### config.mk
export PLATFORM = ihp-sg13g2
export DESIGN_NAME = mode_scheduler_flat
export DESIGN_NICKNAME = d
export VERILOG_FILES = /design/src/rtl/mode_scheduler_pkg.sv /design/src/rtl/mode_scheduler_if.sv /design/src/rtl/mode_scheduler_flight_counter.sv /design/src/rtl/mode_scheduler.sv /design/src/flat_wrapper.sv
export SDC_FILE = /design/constraint.sdc
export NUM_CORES = 1
export LEC_CHECK = 0
export BUFFER_PORTS_ARGS = -buffer_cell sg13g2_buf_2
export CORE_MARGIN = 30
export CORE_UTILIZATION = 55
export DETAILED_ROUTE_END_ITERATION = 10
export HOLD_SLACK_MARGIN = 0.08
export PLACE_DENSITY_LB_ADDON = 0.08
export SYNTH_ARGS = -nofsm -noshare
export SYNTH_HDL_FRONTEND = slang
export SYNTH_SLANG_ARGS = --single-unit
### constraint.sdc
create_clock -name iCLK -period 4.9 [get_ports iCLK]
set_clock_uncertainty 0.05 [all_clocks]
set_input_delay 0.98 -clock iCLK [delete_from_list [all_inputs] [get_ports iCLK]]
set_output_delay 0.98 -clock iCLK [all_outputs]
set_load 0.01 [all_outputs]
### src/rtl/mode_scheduler_pkg.sv
// Shared definitions for the TRAIN/TEST mode scheduler: mode encodings seen by
// the network layers and the scheduler state encoding.
package mode_scheduler_pkg;

  // Mode encodings driven to the input layer (shared with downstream layers)
  localparam logic MODE_TRAIN = 1'b1;
  localparam logic MODE_TEST  = 1'b0;

  typedef enum logic [2:0] {
    ST_IDLE     = 3'd0,
    ST_PH_TRAIN = 3'd1,
    ST_DR_TRAIN = 3'd2,
    ST_PH_TEST  = 3'd3,
    ST_DR_TEST  = 3'd4,
    ST_END_EP   = 3'd5,
    ST_DONE     = 3'd6
  } sched_state_t;

  // An epoch starts with training unless there are no training samples
  function automatic sched_state_t first_phase(input logic train_zero);
    return train_zero ? ST_PH_TEST : ST_PH_TRAIN;
  endfunction

endpackage

### src/rtl/mode_scheduler_if.sv
// Signal bundle between the sample source / network and the mode scheduler.
// Optional oStall counter output exists only when MODE_SCHED_STATS_EN is defined.
interface mode_scheduler_if #(
  parameter int NC = 7,
  parameter int WF = 5,
  parameter int WS = 16,
  parameter int WE = 8
);
  logic              iStart;
  logic [WS-1:0]     iNumTrain;
  logic [WS-1:0]     iNumTest;
  logic [WE-1:0]     iNumEpoch;
  logic              iValid_AM_Sample;
  logic              oReady_AM_Sample;
  logic [NC*WF-1:0]  iData_AM_Sample;
  logic              oValid_BM_Sample;
  logic              iReady_BM_Sample;
  logic [NC*WF-1:0]  oData_BM_Sample;
  logic              iValid_AS_Done;
  logic              oReady_AS_Done;
  logic              oMode;
  logic [WE-1:0]     oEpoch;
  logic              oBusy;
  logic              oDone;
`ifdef MODE_SCHED_STATS_EN
  logic [31:0]       oStall;

  modport master (
    output iStart, iNumTrain, iNumTest, iNumEpoch,
    output iValid_AM_Sample, iData_AM_Sample, iReady_BM_Sample, iValid_AS_Done,
    input  oReady_AM_Sample, oValid_BM_Sample, oData_BM_Sample, oReady_AS_Done,
    input  oMode, oEpoch, oBusy, oDone, oStall
  );

  modport slave (
    input  iStart, iNumTrain, iNumTest, iNumEpoch,
    input  iValid_AM_Sample, iData_AM_Sample, iReady_BM_Sample, iValid_AS_Done,
    output oReady_AM_Sample, oValid_BM_Sample, oData_BM_Sample, oReady_AS_Done,
    output oMode, oEpoch, oBusy, oDone, oStall
  );
`else
  modport master (
    output iStart, iNumTrain, iNumTest, iNumEpoch,
    output iValid_AM_Sample, iData_AM_Sample, iReady_BM_Sample, iValid_AS_Done,
    input  oReady_AM_Sample, oValid_BM_Sample, oData_BM_Sample, oReady_AS_Done,
    input  oMode, oEpoch, oBusy, oDone
  );

  modport slave (
    input  iStart, iNumTrain, iNumTest, iNumEpoch,
    input  iValid_AM_Sample, iData_AM_Sample, iReady_BM_Sample, iValid_AS_Done,
    output oReady_AM_Sample, oValid_BM_Sample, oData_BM_Sample, oReady_AS_Done,
    output oMode, oEpoch, oBusy, oDone
  );
`endif
endinterface

### src/rtl/mode_scheduler_flight_counter.sv
// Up/down counter of samples between the input layer and the network tail.
// A decrement at zero is dropped; an increment at MAX is dropped.
module mode_scheduler_flight_counter #(
  parameter int WI  = 3,
  parameter int MAX = 4
) (
  input  logic          clk,
  input  logic          rst,
  input  logic          inc,
  input  logic          dec,
  output logic [WI-1:0] count,
  output logic          full,
  output logic          empty
);

  logic inc_ok;
  logic dec_ok;

  assign inc_ok = inc && (count != WI'(MAX));
  assign dec_ok = dec && (count != '0);
  assign full   = (count == WI'(MAX));
  assign empty  = (count == '0);

  // Net change per cycle; simultaneous valid inc and dec cancel
  always_ff @(posedge clk or posedge rst) begin
    if (rst) begin
      count <= '0;
    end else if (inc_ok && !dec_ok) begin
      count <= count + WI'(1);
    end else if (dec_ok && !inc_ok) begin
      count <= count - WI'(1);
    end
  end

endmodule

### src/rtl/mode_scheduler.sv
// TRAIN/TEST phase sequencer: gates the sample stream into the input layer,
// tracks samples in flight, and only changes mode once the pipeline is empty.
// Optional build macro: MODE_SCHED_STATS_EN adds the oStall stall-cycle counter.
//
// state     | meaning
// IDLE      | waiting for iStart
// PH_TRAIN  | issuing training samples (oMode=TRAIN)
// DR_TRAIN  | training issue complete, draining in-flight samples
// PH_TEST   | issuing test samples (oMode=TEST)
// DR_TEST   | test issue complete, draining in-flight samples
// END_EP    | one-cycle epoch bookkeeping
// DONE      | one-cycle oDone pulse; iStart honoured here too
module mode_scheduler
  import mode_scheduler_pkg::*;
#(
  parameter int NC        = 7,
  parameter int WF        = 5,
  parameter int WS        = 16,
  parameter int WE        = 8,
  parameter int MAXFLIGHT = 4
) (
  input  logic               iCLK,
  input  logic               iRST,
  mode_scheduler_if.slave    bus
);

  localparam int WI = $clog2(MAXFLIGHT + 1);
  localparam int WD = NC * WF;

  sched_state_t  state;
  sched_state_t  state_nx;
  logic [WS-1:0] num_train;
  logic [WS-1:0] num_test;
  logic [WE-1:0] num_epoch;
  logic [WE-1:0] epoch;
  logic [WS-1:0] issued;
  logic [WS-1:0] target;
  logic [WI-1:0] inflight;
  logic [WD-1:0] data;
  logic          full;
  logic          empty;
  logic          in_phase;
  logic          gate;
  logic          issue;
  logic          retire;
  logic          busy;
  logic          ready_done;
  logic          latch_cfg;
  logic          epoch_inc;

  assign in_phase = (state == ST_PH_TRAIN) || (state == ST_PH_TEST);
  assign target   = (state == ST_PH_TRAIN) ? num_train : num_test;
  assign gate     = in_phase && (issued < target) && !full;

  assign data                 = bus.iData_AM_Sample;
  assign bus.oData_BM_Sample  = data;
  assign bus.oValid_BM_Sample = bus.iValid_AM_Sample & gate;
  assign bus.oReady_AM_Sample = bus.iReady_BM_Sample & gate;
  assign issue                = bus.iValid_AM_Sample & bus.iReady_BM_Sample & gate;
  assign retire               = bus.iValid_AS_Done;

  assign busy               = (state != ST_IDLE) && (state != ST_DONE);
  assign bus.oBusy          = busy;
  assign bus.oDone          = (state == ST_DONE);
  assign bus.oMode          = ((state == ST_PH_TRAIN) || (state == ST_DR_TRAIN)) ? MODE_TRAIN : MODE_TEST;
  assign bus.oEpoch         = epoch;
  assign bus.oReady_AS_Done = ready_done;

  mode_scheduler_flight_counter #(
    .WI  (WI),
    .MAX (MAXFLIGHT)
  ) u_flight (
    .clk   (iCLK),
    .rst   (iRST),
    .inc   (issue),
    .dec   (retire),
    .count (inflight),
    .full  (full),
    .empty (empty)
  );

  // State register
  always_ff @(posedge iCLK or posedge iRST) begin
    if (iRST) begin
      state <= ST_IDLE;
    end else begin
      state <= state_nx;
    end
  end

  // Next-state decode and config/epoch strobes
  always_comb begin
    state_nx  = state;
    latch_cfg = 1'b0;
    epoch_inc = 1'b0;
    case (state)
      ST_IDLE, ST_DONE: begin
        if (bus.iStart) begin
          latch_cfg = 1'b1;
          if ((bus.iNumEpoch == '0) || ((bus.iNumTrain == '0) && (bus.iNumTest == '0))) begin
            state_nx = ST_DONE;
          end else begin
            state_nx = first_phase(bus.iNumTrain == '0);
          end
        end else if (state == ST_DONE) begin
          state_nx = ST_IDLE;
        end
      end
      ST_PH_TRAIN: begin
        if (issued == num_train) state_nx = ST_DR_TRAIN;
      end
      ST_DR_TRAIN: begin
        if (empty) state_nx = (num_test == '0) ? ST_END_EP : ST_PH_TEST;
      end
      ST_PH_TEST: begin
        if (issued == num_test) state_nx = ST_DR_TEST;
      end
      ST_DR_TEST: begin
        if (empty) state_nx = ST_END_EP;
      end
      ST_END_EP: begin
        if (WE'(epoch + WE'(1)) == num_epoch) begin
          state_nx = ST_DONE;
        end else begin
          epoch_inc = 1'b1;
          state_nx  = first_phase(num_train == '0);
        end
      end
      default: state_nx = ST_IDLE;
    endcase
  end

  // Run configuration captured when a start is accepted
  always_ff @(posedge iCLK or posedge iRST) begin
    if (iRST) begin
      num_train <= '0;
      num_test  <= '0;
      num_epoch <= '0;
    end else if (latch_cfg) begin
      num_train <= bus.iNumTrain;
      num_test  <= bus.iNumTest;
      num_epoch <= bus.iNumEpoch;
    end
  end

  // Epoch index: cleared on start, advanced at each non-final epoch end
  always_ff @(posedge iCLK or posedge iRST) begin
    if (iRST) begin
      epoch <= '0;
    end else if (latch_cfg) begin
      epoch <= '0;
    end else if (epoch_inc) begin
      epoch <= epoch + WE'(1);
    end
  end

  // Per-phase issue count; held at zero outside the issuing phases so every phase starts fresh
  always_ff @(posedge iCLK or posedge iRST) begin
    if (iRST) begin
      issued <= '0;
    end else if (!in_phase) begin
      issued <= '0;
    end else if (issue) begin
      issued <= issued + WS'(1);
    end
  end

  // Completion channel is always ready once out of reset
  always_ff @(posedge iCLK or posedge iRST) begin
    if (iRST) begin
      ready_done <= 1'b0;
    end else begin
      ready_done <= 1'b1;
    end
  end

`ifdef MODE_SCHED_STATS_EN
  logic [31:0] stall;

  // Cycles where the source is held off during a run, saturating
  always_ff @(posedge iCLK or posedge iRST) begin
    if (iRST) begin
      stall <= '0;
    end else if (latch_cfg) begin
      stall <= '0;
    end else if (busy && bus.iValid_AM_Sample && !bus.oReady_AM_Sample && (stall != '1)) begin
      stall <= stall + 32'd1;
    end
  end

  assign bus.oStall = stall;
`endif

endmodule
### src/flat_wrapper.sv
// flat-port wrapper written by rule: the top's interface ports become plain ports
module mode_scheduler_flat import mode_scheduler_pkg::*;
#(
  parameter int NC        = 7,
  parameter int WF        = 5,
  parameter int WS        = 16,
  parameter int WE        = 8,
  parameter int MAXFLIGHT = 4
)
  (iCLK, iRST, bus_iStart, bus_iNumTrain, bus_iNumTest, bus_iNumEpoch, bus_iValid_AM_Sample, bus_iData_AM_Sample, bus_iReady_BM_Sample, bus_iValid_AS_Done, bus_oReady_AM_Sample, bus_oValid_BM_Sample, bus_oData_BM_Sample, bus_oReady_AS_Done, bus_oMode, bus_oEpoch, bus_oBusy, bus_oDone);
  mode_scheduler_if #(.NC(NC), .WF(WF), .WS(WS), .WE(WE)) bus_i ();
  input  logic iCLK;
  input  logic iRST;
  input wire logic [$bits(bus_i.iStart)-1:0] bus_iStart;
  input wire logic [$bits(bus_i.iNumTrain)-1:0] bus_iNumTrain;
  input wire logic [$bits(bus_i.iNumTest)-1:0] bus_iNumTest;
  input wire logic [$bits(bus_i.iNumEpoch)-1:0] bus_iNumEpoch;
  input wire logic [$bits(bus_i.iValid_AM_Sample)-1:0] bus_iValid_AM_Sample;
  input wire logic [$bits(bus_i.iData_AM_Sample)-1:0] bus_iData_AM_Sample;
  input wire logic [$bits(bus_i.iReady_BM_Sample)-1:0] bus_iReady_BM_Sample;
  input wire logic [$bits(bus_i.iValid_AS_Done)-1:0] bus_iValid_AS_Done;
  output wire logic [$bits(bus_i.oReady_AM_Sample)-1:0] bus_oReady_AM_Sample;
  output wire logic [$bits(bus_i.oValid_BM_Sample)-1:0] bus_oValid_BM_Sample;
  output wire logic [$bits(bus_i.oData_BM_Sample)-1:0] bus_oData_BM_Sample;
  output wire logic [$bits(bus_i.oReady_AS_Done)-1:0] bus_oReady_AS_Done;
  output wire logic [$bits(bus_i.oMode)-1:0] bus_oMode;
  output wire logic [$bits(bus_i.oEpoch)-1:0] bus_oEpoch;
  output wire logic [$bits(bus_i.oBusy)-1:0] bus_oBusy;
  output wire logic [$bits(bus_i.oDone)-1:0] bus_oDone;
  assign bus_i.iStart = bus_iStart;
  assign bus_i.iNumTrain = bus_iNumTrain;
  assign bus_i.iNumTest = bus_iNumTest;
  assign bus_i.iNumEpoch = bus_iNumEpoch;
  assign bus_i.iValid_AM_Sample = bus_iValid_AM_Sample;
  assign bus_i.iData_AM_Sample = bus_iData_AM_Sample;
  assign bus_i.iReady_BM_Sample = bus_iReady_BM_Sample;
  assign bus_i.iValid_AS_Done = bus_iValid_AS_Done;
  assign bus_oReady_AM_Sample = bus_i.oReady_AM_Sample;
  assign bus_oValid_BM_Sample = bus_i.oValid_BM_Sample;
  assign bus_oData_BM_Sample = bus_i.oData_BM_Sample;
  assign bus_oReady_AS_Done = bus_i.oReady_AS_Done;
  assign bus_oMode = bus_i.oMode;
  assign bus_oEpoch = bus_i.oEpoch;
  assign bus_oBusy = bus_i.oBusy;
  assign bus_oDone = bus_i.oDone;
  mode_scheduler #(.NC(NC), .WF(WF), .WS(WS), .WE(WE), .MAXFLIGHT(MAXFLIGHT)) u_core (.iCLK(iCLK), .iRST(iRST), .bus(bus_i));
endmodule
==> out/qor.csv, run 1 <==
stage,metric,value,unit
timing,setup_viol,0,
placement,place_congestion,0.516,
synthesis,syn_area,8620,µm²
grt,grt_antenna_before_repair,0,
floorplanning,die_w,185,µm
min_path,worstHoldPathType,reg2reg,
route,wl_metal2,9010,µm
cts,hold_buffers,0,
finish,fin_util,59.5,%
timing,drv_slew,0,
cts,cts_tree,built,
route,drc,0,
cts,clock_path_buffers,2,
route,ant_nets,0,
worst_setup_path,regToRegStartpoint,u_core.state[0],
min_path,min-delay-start,u_core.num_epoch[2],
placement,place_area,8820,µm²
grt,grt_pass1_wl,28500,µm
floorplanning,die_y,185,µm
floorplanning,nWellTaps,0,
cts,cts_setup_buffers,0,
floorplanning,ios,130,
worst_setup_path,crit_fanout,8,
timing,period_share,70.0,%
grt,grt.total_usage,7.38,%
cts,root_buffer,buf_4,
worst_setup_path,cpMostUsedCell,buf_1,
cts,numClockSinks,71,
timing,maxSlewHeadroom,87.4,%
floorplanning,die_area,34300,µm²
route,drtPass1Iterations,4,
status,violations,max-fanout violations,
grt,grt_pass1_vias,4260,
floorplanning,rows,33,
route,wl,18700,µm
worst_setup_path,required,3.87,ns
grt,grt_max_degree,17,
job,max_cap_viol_count,0,
worst_setup_path,path_delay_family,simple AND/OR/NAND/NOR gates,
timing,tns,0,ns
route,route.metal4.wl,1160,µm
floorplanning,initial_utilization,55.3,%
power_and_ir_drop,p_per_area,257,nW/µm²
min_path,min_path_cells,1,
power_and_ir_drop,ir_drop,0.00650,V
timing,min_period,3.43,ns
timing,rsz0062_at_grt,no,
timing,worst_pin_slew,0.316,ns
finish,final_common_cell,dfrbpq_1,
synthesis,syn_nets,639,
finish,syn2layout_area_growth,7.50,%
worst_setup_path,cp_slowest_cell,nor4_1,
status,status,"complete, but fails checks",
worst_setup_path,timing.critical_path.buf_inv,4,
synthesis,post_synth_num_cell_types,35,
cts,h-tree-depth,4,
min_path,min_to,u_core.num_epoch[2],
cts,path_clk_slew,0.03,ns
placement,place_inst,580,
power_and_ir_drop,power,2380,µW
route,viasPerCell,6.78,
synthesis,ys_ff_latch,71,
route,first_iter_violations,210,
finish,drive_above_1_share,14.0,%
route,wl_metal3,8480,µm
cts,clk_latency,0.34,ns
worst_setup_path,cp.arrival,2.40,ns
worst_setup_path,max_stage_delay,0.23,ns
grt,globalRouteOverflowTotal,0,
worst_setup_path,start_kind,register,
placement,placement.io_buffers,59,
cts,ctsResizeCount,0,
worst_setup_path,end_kind,output pin,
worst_setup_path,reg2regPathDepth,13,
worst_setup_path,r2r_end,u_core.u_flight.count[1],
timing,clock.fmax,291,MHz
power_and_ir_drop,leakage,0.439,µW
synthesis,synthFlopType,dfrbpq_1,
timing,hold_viol_final,0,
cts,numCtsBuffers,17,
finish,nets,680,
finish,fin_cells,606,
finish,insertedDiodeCount,0,
synthesis,yosysSeqAreaShare,40.4,%
worst_setup_path,r2r_slack,2.33,ns
finish,layout_common_cells,"dfrbpq_1 (71), buf_2 (59), mux2_1 (56)",
synthesis,ys_warn_count,1,
worst_setup_path,critical_path_class,reg2out,
timing,fanout_violations,1,
finish,fin_area,9260,µm²
synthesis,syn_inst,558,
worst_setup_path,cp_cell_sequence,"nor2b_2, buf_1, buf_1, buf_1, nand3_1, nand3_1, nand3b_1, nor4_1, nor4_2, nor3_1, and2_1, buf_2",
floorplanning,fp.coreArea,15600,µm²
placement,dp_hpwl,15000,µm
route,vias,4108,
route,routedWlPerCell,30.9,µm
synthesis,avgSynthCellArea,15.4,µm²
## worst reg2reg max path: cells and delay by family (launching register included)
kind | cells | stage delay (ns)
multiplexers | 2 | 0.32
buffers and inverters | 4 | 0.80
flip-flops | 1 | 0.21
AND/OR/NAND/NOR | 7 | 1.09
## flip-flops by register name (all words and copies together) (netlist names)
register / count
u_core.issued: 16
u_core.bus.oReady_AS_Done: 1
u_core.num_epoch: 8
u_core.num_test: 16
u_core.num_train: 16
u_core.u_flight.count: 3
u_core.state: 3
u_core.bus.oEpoch: 8
## power by group
group	switching, µW	internal [µW]
Sequential	171	1050
Clock	171	252
Combinational	359	376
Total	701	1670
## routing by layer
layer / vias up / share of wire [%] / track usage, %
Metal4: 6 / 6.2 / 0.716
Metal3: 181 / 45 / 12.4
Metal2: 1865 / 48 / 17.0
Metal1: 2056 / - / -
Metal5: - / 0.26 / 0
## Yosys cell counts (3+ instances only)
cell type	count	area [µm²]
nor2b_1	18	163
nor4_2	4	87.1
nand2_1	23	167
a21o_1	6	76.2
o21ai_1	39	354
nor4_1	28	305
nor2_1	39	283
a22oi_1	5	54.2
a21oi_1	24	218
and2_1	14	127
nand2b_1	13	118
a221oi_1	6	87.1
dfrbpq_1	71	3480
xnor2_1	26	377
nand3_1	28	254
xor2_1	15	218
buf_1	62	450
nand4_1	14	152
or2_1	4	36.3
nor3_1	15	136
mux2_1	56	1020
nand3b_1	3	38.1
buf_2	8	72.6
inv_1	20	109
## worst max path at each step
stage                          startpoint                    to  cells after the start
final                     u_core.state[0]  bus_oValid_BM_Sample                     12
after global routing      u_core.state[0]  bus_oReady_AM_Sample                     12
after CTS                 u_core.state[0]  bus_oReady_AM_Sample                     12
after detailed placement  u_core.state[0]  bus_oReady_AM_Sample                     12
after global placement    u_core.state[0]  bus_oReady_AM_Sample                     12
after floorplan                      iRST  u_core.bus.oEpoch[0]                      1
## layout make-up
type | instances | area [µm²]
inverters | 21 | 116
multi-input cells | 391 | 4420
repair buffers | 96 | 804
clock buffers | 17 | 392
fillers | 852 | 6310
tie cells | 1 | 7.26
clock inverters | 9 | 49.0
flip-flops and latches | 71 | 3480
## per-stage QoR
| stage | setup WS, ns | hold slack (ns) |
|---|---|---|
| 6_report | 1.47 | 0.278 |
| 5_1_grt | 1.31 | 0.297 |
| 4_1_cts | 1.51 | 0.282 |
| 3_3_place_gp | 2.00 | 0.264 |
| 2_1_floorplan | 2.42 | 0.248 |
| 3_5_place_dp | 1.89 | 0.274 |
## cells by family after synthesis
| group | share of synthesized area [%] |
|---|---|
| AND/OR/NAND/NOR | 23.4 |
| buffers and inverters | 8.30 |
| AO/OA/AOI/OAI | 9.16 |
| flip-flops | 40.4 |
| multiplexers | 11.8 |
| XOR/XNOR | 6.91 |
| other | 0.0842 |
Power figures use the tool's default switching activity.
==> inputs of run 2 (changes only) <==
--- a/config.mk
+++ b/config.mk
@@ -7,7 +7,7 @@
 export LEC_CHECK = 0
 export BUFFER_PORTS_ARGS = -buffer_cell sg13g2_buf_2
 export CORE_MARGIN = 30
-export CORE_UTILIZATION = 55
+export CORE_UTILIZATION = 50
 export DETAILED_ROUTE_END_ITERATION = 10
 export HOLD_SLACK_MARGIN = 0.08
 export PLACE_DENSITY_LB_ADDON = 0.08
==> constraint.sdc (replaced) <==
create_clock -name iCLK -period 3.05 [get_ports iCLK]
set_clock_uncertainty 0.05 [all_clocks]
set_input_delay 0.61 -clock iCLK [delete_from_list [all_inputs] [get_ports iCLK]]
set_output_delay 0.61 -clock iCLK [all_outputs]
set_load 0.01 [all_outputs]
==> out/qor.csv, run 2 (synthesis gave the netlist of run 1 again) <==
stage,metric,value,unit,change
power_and_ir_drop,p_switching,1160,µW,was 701 µW
min_path,worstHoldPathType,reg2reg,,unchanged
timing,worst_pin_slew,0.286,ns,was 0.316 ns
grt,grt_util_metal3,11.9,%,was 12.4%
finish,fin_util,55.2,%,was 59.5%
worst_setup_path,crit_fanout,8,,unchanged
job,max_cap_viol_count,0,,unchanged
power_and_ir_drop,netSwitchingFraction,30.2,%,was 29.5%
timing,setup_viol,0,,unchanged
route,ant_nets,0,,unchanged
status,violations,max-fanout violations,,unchanged
timing,clock.fmax,344,MHz,
finish,final_common_cell,dfrbpq_1,,unchanged
timing,fanout_violations,1,,unchanged
floorplanning,die_area,36600,µm²,was 34300 µm²
finish,n_fill_cell,951,,was 852
cts,clk_latency,0.33,ns,was 0.34 ns
grt,grt_use_metal4,0.524,%,was 0.716%
worst_setup_path,cp.arrival,2.25,ns,was 2.40 ns
power_and_ir_drop,p_per_area,415,nW/µm²,was 257 nW/µm²
floorplanning,die_w,191,µm,was 185 µm
finish,insertedDiodeCount,0,,unchanged
route,drc,0,,unchanged
power_and_ir_drop,cell_internal_pwr,2690,µW,was 1670 µW
finish,drive_above_1_share,14.2,%,was 14.0%
floorplanning,fp.coreArea,16800,µm²,was 15600 µm²
grt,grt_max_degree,17,,unchanged
timing,drv_slew,0,,unchanged
finish,reg_top3,"u_core.issued: 16 flops, u_core.num_test: 16 flops, u_core.num_train: 16 flops",,unchanged
floorplanning,initial_utilization,51.4,%,was 55.3%
worst_setup_path,start_kind,register,,unchanged
grt,grt-busiest-layer,Metal2,,unchanged
timing,tns,0,ns,unchanged
route,viasPerCell,6.93,,was 6.78
cts,numCtsBuffers,17,,unchanged
power_and_ir_drop,ir_drop,0.00702,V,was 0.00650 V
placement,place_congestion,0.551,,was 0.516
finish,layout_common_cells,"dfrbpq_1 (71), buf_2 (59), mux2_1 (56)",,unchanged
route,vias,4198,,was 4108
grt,grt_pass1_wl,29400,µm,was 28500 µm
grt,grt_antenna_before_repair,0,,unchanged
grt,grt_pass1_vias,4247,,was 4260
power_and_ir_drop,power,3850,µW,was 2380 µW
cts,hold_buffers,0,,unchanged
grt,use_metal2,16.4,%,was 17.0%
finish,syn2layout_area_growth,7.58,%,was 7.50%
floorplanning,rows,34,,was 33
timing,maxSlewHeadroom,88.6,%,was 87.4%
cts,path_clk_slew,0.04,ns,was 0.03 ns
route,routedWlPerCell,32.1,µm,was 30.9 µm
worst_setup_path,critical_path_class,reg2out,,unchanged
grt,globalRouteOverflowTotal,0,,unchanged
timing,min_period,2.91,ns,
cts,h-tree-depth,4,,unchanged
timing,rsz0062_at_grt,no,,unchanged
power_and_ir_drop,seqPwrFrac,51.2,%,was 51.3%
floorplanning,die_y,191,µm,was 185 µm
placement,dp_hpwl,15400,µm,was 15000 µm
floorplanning,ios,130,,unchanged
worst_setup_path,required,2.39,ns,was 3.87 ns
timing,hold_ws,0.272,ns,was 0.278 ns
power_and_ir_drop,p_clk_share,17.9,%,was 17.8%
route,first_iter_violations,202,,was 210
power_and_ir_drop,leakage,0.514,µW,was 0.439 µW
cts,clock_path_buffers,2,,unchanged
route,wl,19500,µm,was 18700 µm
floorplanning,nWellTaps,0,,unchanged
cts,cts_tree,built,,unchanged
power_and_ir_drop,power_frac_comb,31.0,%,was 30.9%
status,status,"complete, but fails checks",,unchanged
cts,numClockSinks,71,,unchanged
placement,placement.io_buffers,59,,unchanged
grt,grt.total_usage,7.09,%,was 7.38%
timing,period_share,95.3,%,
finish,nets,680,,unchanged
worst_setup_path,end_kind,output pin,,unchanged
timing,hold_viol_final,0,,unchanged
route,drtPass1Iterations,4,,unchanged
cts,root_buffer,buf_4,,unchanged
[run 2: repair_timing]
action / 4_1_cts / 5_1_grt
resized for setup: 0 / 1
setup endpoints to repair: 0 / 2
setup buffers: 0 / 2
[run 2: metrics by stage]
| step | instances | instance area, µm² | worst slack (ns) |
|---|---|---|---|
| floorplan | 558 | 8620 | 0.940 |
| detailed placement | 578 | 8810 | 0.425 |
| finish | 606 | 9270 | 0.144 |
| global route | 606 | 9270 | 0.0128 |
| CTS | 604 | 9250 | 0.0595 |
| global placement | 578 | 8810 | 0.568 |
[run 2: final timing paths]
check	from	end	slack [ns]	cells after the start
worst max register to register	u_core.state[2]	u_core.u_flight.count[1]	0.61	12
max in group asynchronous	iRST	u_core.num_test[13]	1.74	4
min in group asynchronous	iRST	u_core.num_test[3]	0.64	2
worst min register to register	u_core.bus.oEpoch[7]	u_core.bus.oEpoch[7]	0.27	1
worst max-delay path	u_core.state[2]	bus_oReady_AM_Sample	0.14	10
worst min-delay path	u_core.bus.oEpoch[7]	u_core.bus.oEpoch[7]	0.27	1
[run 2: layout make-up]
cell class | instances | area (µm²) | share of cell area, %
Clock buffer | 17 | 392 | 4.23
Timing Repair Buffer | 96 | 804 | 8.67
Inverter | 21 | 116 | 1.25
Clock inverter | 9 | 49.0 | 0.528
Tie cell | 1 | 7.26 | 0.0783
Sequential cell | 71 | 3480 | 37.5
Multi-Input combinational cell | 391 | 4420 | 47.7
[run 2: worst max-delay path, stage by stage, from the launching register on]
cell and delay [ns]:
dfrbpq_1 0.24, nand2b_1 0.19, buf_1 0.19, nor4_1 0.24
a221oi_1 0.15, nor4_2 0.25, o21ai_1 0.12, nor4_2 0.24
nor3_2 0.12, and2_1 0.09, buf_2 0.08
[run 2: layer usage]
layer | part of all wire, % | wire length, µm | vias to the layer above
Metal5 | 0.056 | 11 | -
Metal4 | 6.1 | 1190 | 2
Metal3 | 47 | 9160 | 202
Metal2 | 47 | 9120 | 1943
Metal1 | - | - | 2051
[run 2: power groups by stage]
stage               logic (µW)  clock network, µW  registers (µW)
global route              1300                741            2000
CTS                       1170                702            1970
global placement          1150                  0            1980
detailed placement        1170                  0            1980
floorplan                 1020                  0            1830
finish                    1190                687            1970
==> inputs of run 3 (changes only) <==
--- a/config.mk
+++ b/config.mk
@@ -7,7 +7,7 @@
 export LEC_CHECK = 0
 export BUFFER_PORTS_ARGS = -buffer_cell sg13g2_buf_2
 export CORE_MARGIN = 30
-export CORE_UTILIZATION = 50
+export CORE_UTILIZATION = 55
 export DETAILED_ROUTE_END_ITERATION = 10
 export HOLD_SLACK_MARGIN = 0.08
 export PLACE_DENSITY_LB_ADDON = 0.08
==> constraint.sdc (replaced) <==
create_clock -name iCLK -period 3.2 [get_ports iCLK]
set_clock_uncertainty 0.05 [all_clocks]
set_input_delay 0.64 -clock iCLK [delete_from_list [all_inputs] [get_ports iCLK]]
set_output_delay 0.64 -clock iCLK [all_outputs]
set_load 0.01 [all_outputs]
==> out/qor.csv, run 3 (synthesis gave the netlist of run 1 again) <==
stage,metric,value,unit,change
cts,hold_buffers,0,,unchanged
floorplanning,die_area,34300,µm²,was 36600 µm²
timing,worst_pin_slew,0.326,ns,was 0.286 ns
placement,dp_slack,0.588,ns,was 0.425 ns
timing,clock.fmax,342,MHz,
route,route.metal4.wl,1080,µm,was 1190 µm
placement,placement.io_buffers,59,,unchanged
floorplanning,nWellTaps,0,,unchanged
route,routedWlPerCell,31.5,µm,was 32.1 µm
grt,globalRouteOverflowTotal,0,,unchanged
timing,rsz0062_at_grt,no,,unchanged
finish,reg_top3,"u_core.issued: 16 flops, u_core.num_test: 16 flops, u_core.num_train: 16 flops",,unchanged
timing,setup_viol,0,,unchanged
route,wl_metal3,8780,µm,was 9160 µm
route,wl_metal2,9240,µm,was 9120 µm
cts,numCtsBuffers,17,,unchanged
grt,grt_antenna_before_repair,0,,unchanged
power_and_ir_drop,leakage,0.439,µW,was 0.514 µW
route,viasPerCell,6.81,,was 6.93
worst_setup_path,critical_path_class,reg2out,,unchanged
floorplanning,initial_utilization,55.3,%,was 51.4%
floorplanning,ios,130,,unchanged
worst_setup_path,start_kind,register,,unchanged
cts,clock_path_buffers,2,,unchanged
cts,h-tree-depth,4,,unchanged
worst_setup_path,required,2.51,ns,was 2.39 ns
route,ant_nets,0,,unchanged
floorplanning,die_w,185,µm,was 191 µm
worst_setup_path,r2r_slack,0.71,ns,was 0.61 ns
finish,nets,681,,was 680
timing,fin_ws,0.273,ns,was 0.144 ns
status,status,"complete, but fails checks",,unchanged
worst_setup_path,r2r_end,u_core.u_flight.count[1],,unchanged
timing,maxSlewHeadroom,87.0,%,was 88.6%
floorplanning,fp.coreArea,15600,µm²,was 16800 µm²
grt,grt_max_degree,17,,unchanged
cts,clk_latency,0.34,ns,was 0.33 ns
route,drtPass1Iterations,4,,unchanged
grt,grt_pass1_wl,28900,µm,was 29400 µm
cts,root_buffer,buf_4,,unchanged
floorplanning,rows,33,,was 34
placement,place_congestion,0.521,,was 0.551
power_and_ir_drop,power,3650,µW,was 3850 µW
grt,grt.total_usage,7.50,%,was 7.09%
route,wl,19100,µm,was 19500 µm
timing,min_period,2.93,ns,
finish,layout_common_cells,"dfrbpq_1 (71), buf_2 (59), mux2_1 (56)",,unchanged
status,violations,max-fanout violations,,unchanged
cts,numClockSinks,71,,unchanged
worst_setup_path,startpoint,u_core.state[2],,unchanged
timing,tns,0,ns,unchanged
finish,syn2layout_area_growth,7.66,%,was 7.58%
cts,ctsResizeCount,0,,unchanged
min_path,min_path_cells,1,,unchanged
job,max_cap_viol_count,0,,unchanged
timing,fanout_violations,1,,unchanged
power_and_ir_drop,ir_drop,0.00829,V,was 0.00702 V
floorplanning,die_y,185,µm,was 191 µm
route,vias,4135,,was 4198
finish,drive_above_1_share,14.2,%,about the same
timing,drv_slew,0,,unchanged
finish,insertedDiodeCount,0,,unchanged
timing,hold_ws,0.284,ns,was 0.272 ns
min_path,worstHoldPathType,reg2reg,,unchanged
worst_setup_path,reg2regPathDepth,12,,unchanged
finish,final_common_cell,dfrbpq_1,,unchanged
route,drc,0,,unchanged
placement,dp_hpwl,15400,µm,about the same
timing,hold_viol_final,0,,unchanged
route,first_iter_violations,215,,was 202
worst_setup_path,regToRegStartpoint,u_core.state[0],,was u_core.state[2]
worst_setup_path,crit_fanout,7,,was 8
power_and_ir_drop,p_per_area,394,nW/µm²,was 415 nW/µm²
worst_setup_path,crit_path_end,bus_oValid_BM_Sample,,was bus_oReady_AM_Sample
cts,path_clk_slew,0.04,ns,about the same
grt,grt_pass1_vias,4227,,was 4247
worst_setup_path,end_kind,output pin,,unchanged
cts,cts_tree,built,,unchanged
worst_setup_path,cp.arrival,2.24,ns,was 2.25 ns
timing,period_share,91.5,%,
cts,cts_setup_buffers,0,,unchanged
[run 3: how the worst min path moves through the flow]
stage	endpoint	from
6_report	u_core.bus.oEpoch[7]	u_core.bus.oEpoch[7]
2_1_floorplan	u_core.issued[15]	u_core.issued[15]
5_1_grt	u_core.num_epoch[7]	u_core.num_epoch[7]
3_3_place_gp	u_core.bus.oEpoch[7]	u_core.bus.oEpoch[7]
4_1_cts	u_core.num_epoch[2]	u_core.num_epoch[2]
3_5_place_dp	u_core.num_epoch[2]	u_core.num_epoch[2]
[run 3: layout make-up]
class / count / area [µm²]
Tie cell: 1 / 7.26
Inverter: 21 / 116
Clock inverter: 9 / 49.0
Multi-Input combinational cell: 391 / 4420
Fill cell: 851 / 6290
Timing Repair Buffer: 97 / 811
Sequential cell: 71 / 3480
Clock buffer: 17 / 392
[run 3: through the flow]
step	utilization, %	std cells	cell area (µm²)
CTS	59.5	607	9270
global placement	56.7	581	8830
global route	59.6	607	9280
detailed placement	56.7	581	8830
finish	59.6	607	9280
floorplan	-	558	8620
[run 3: layer usage]
| layer | vias to the layer above | share of wire (%) | GRT usage, % |
|---|---|---|---|
| Metal4 | 3 | 5.7 | 0.963 |
| Metal2 | 1917 | 48 | 17.2 |
| Metal1 | 2063 | - | - |
| Metal3 | 152 | 46 | 12.4 |
| Metal5 | - | 0.16 | 0 |
[run 3: worst max-delay path: stages, from the launching register on]
cell and delay, ns:
dfrbpq_1 0.22, nand2b_1 0.16, buf_1 0.16, nor4_1 0.22, a221oi_1 0.16, nor4_2 0.22, o21ai_1 0.11, nor4_2 0.32
nor3_2 0.15, and2_1 0.11, buf_2 0.08
[run 3: report_power, final]
group / internal, µW / switching [µW]
registers: 1600 / 273
clock network: 385 / 261
logic: 575 / 557
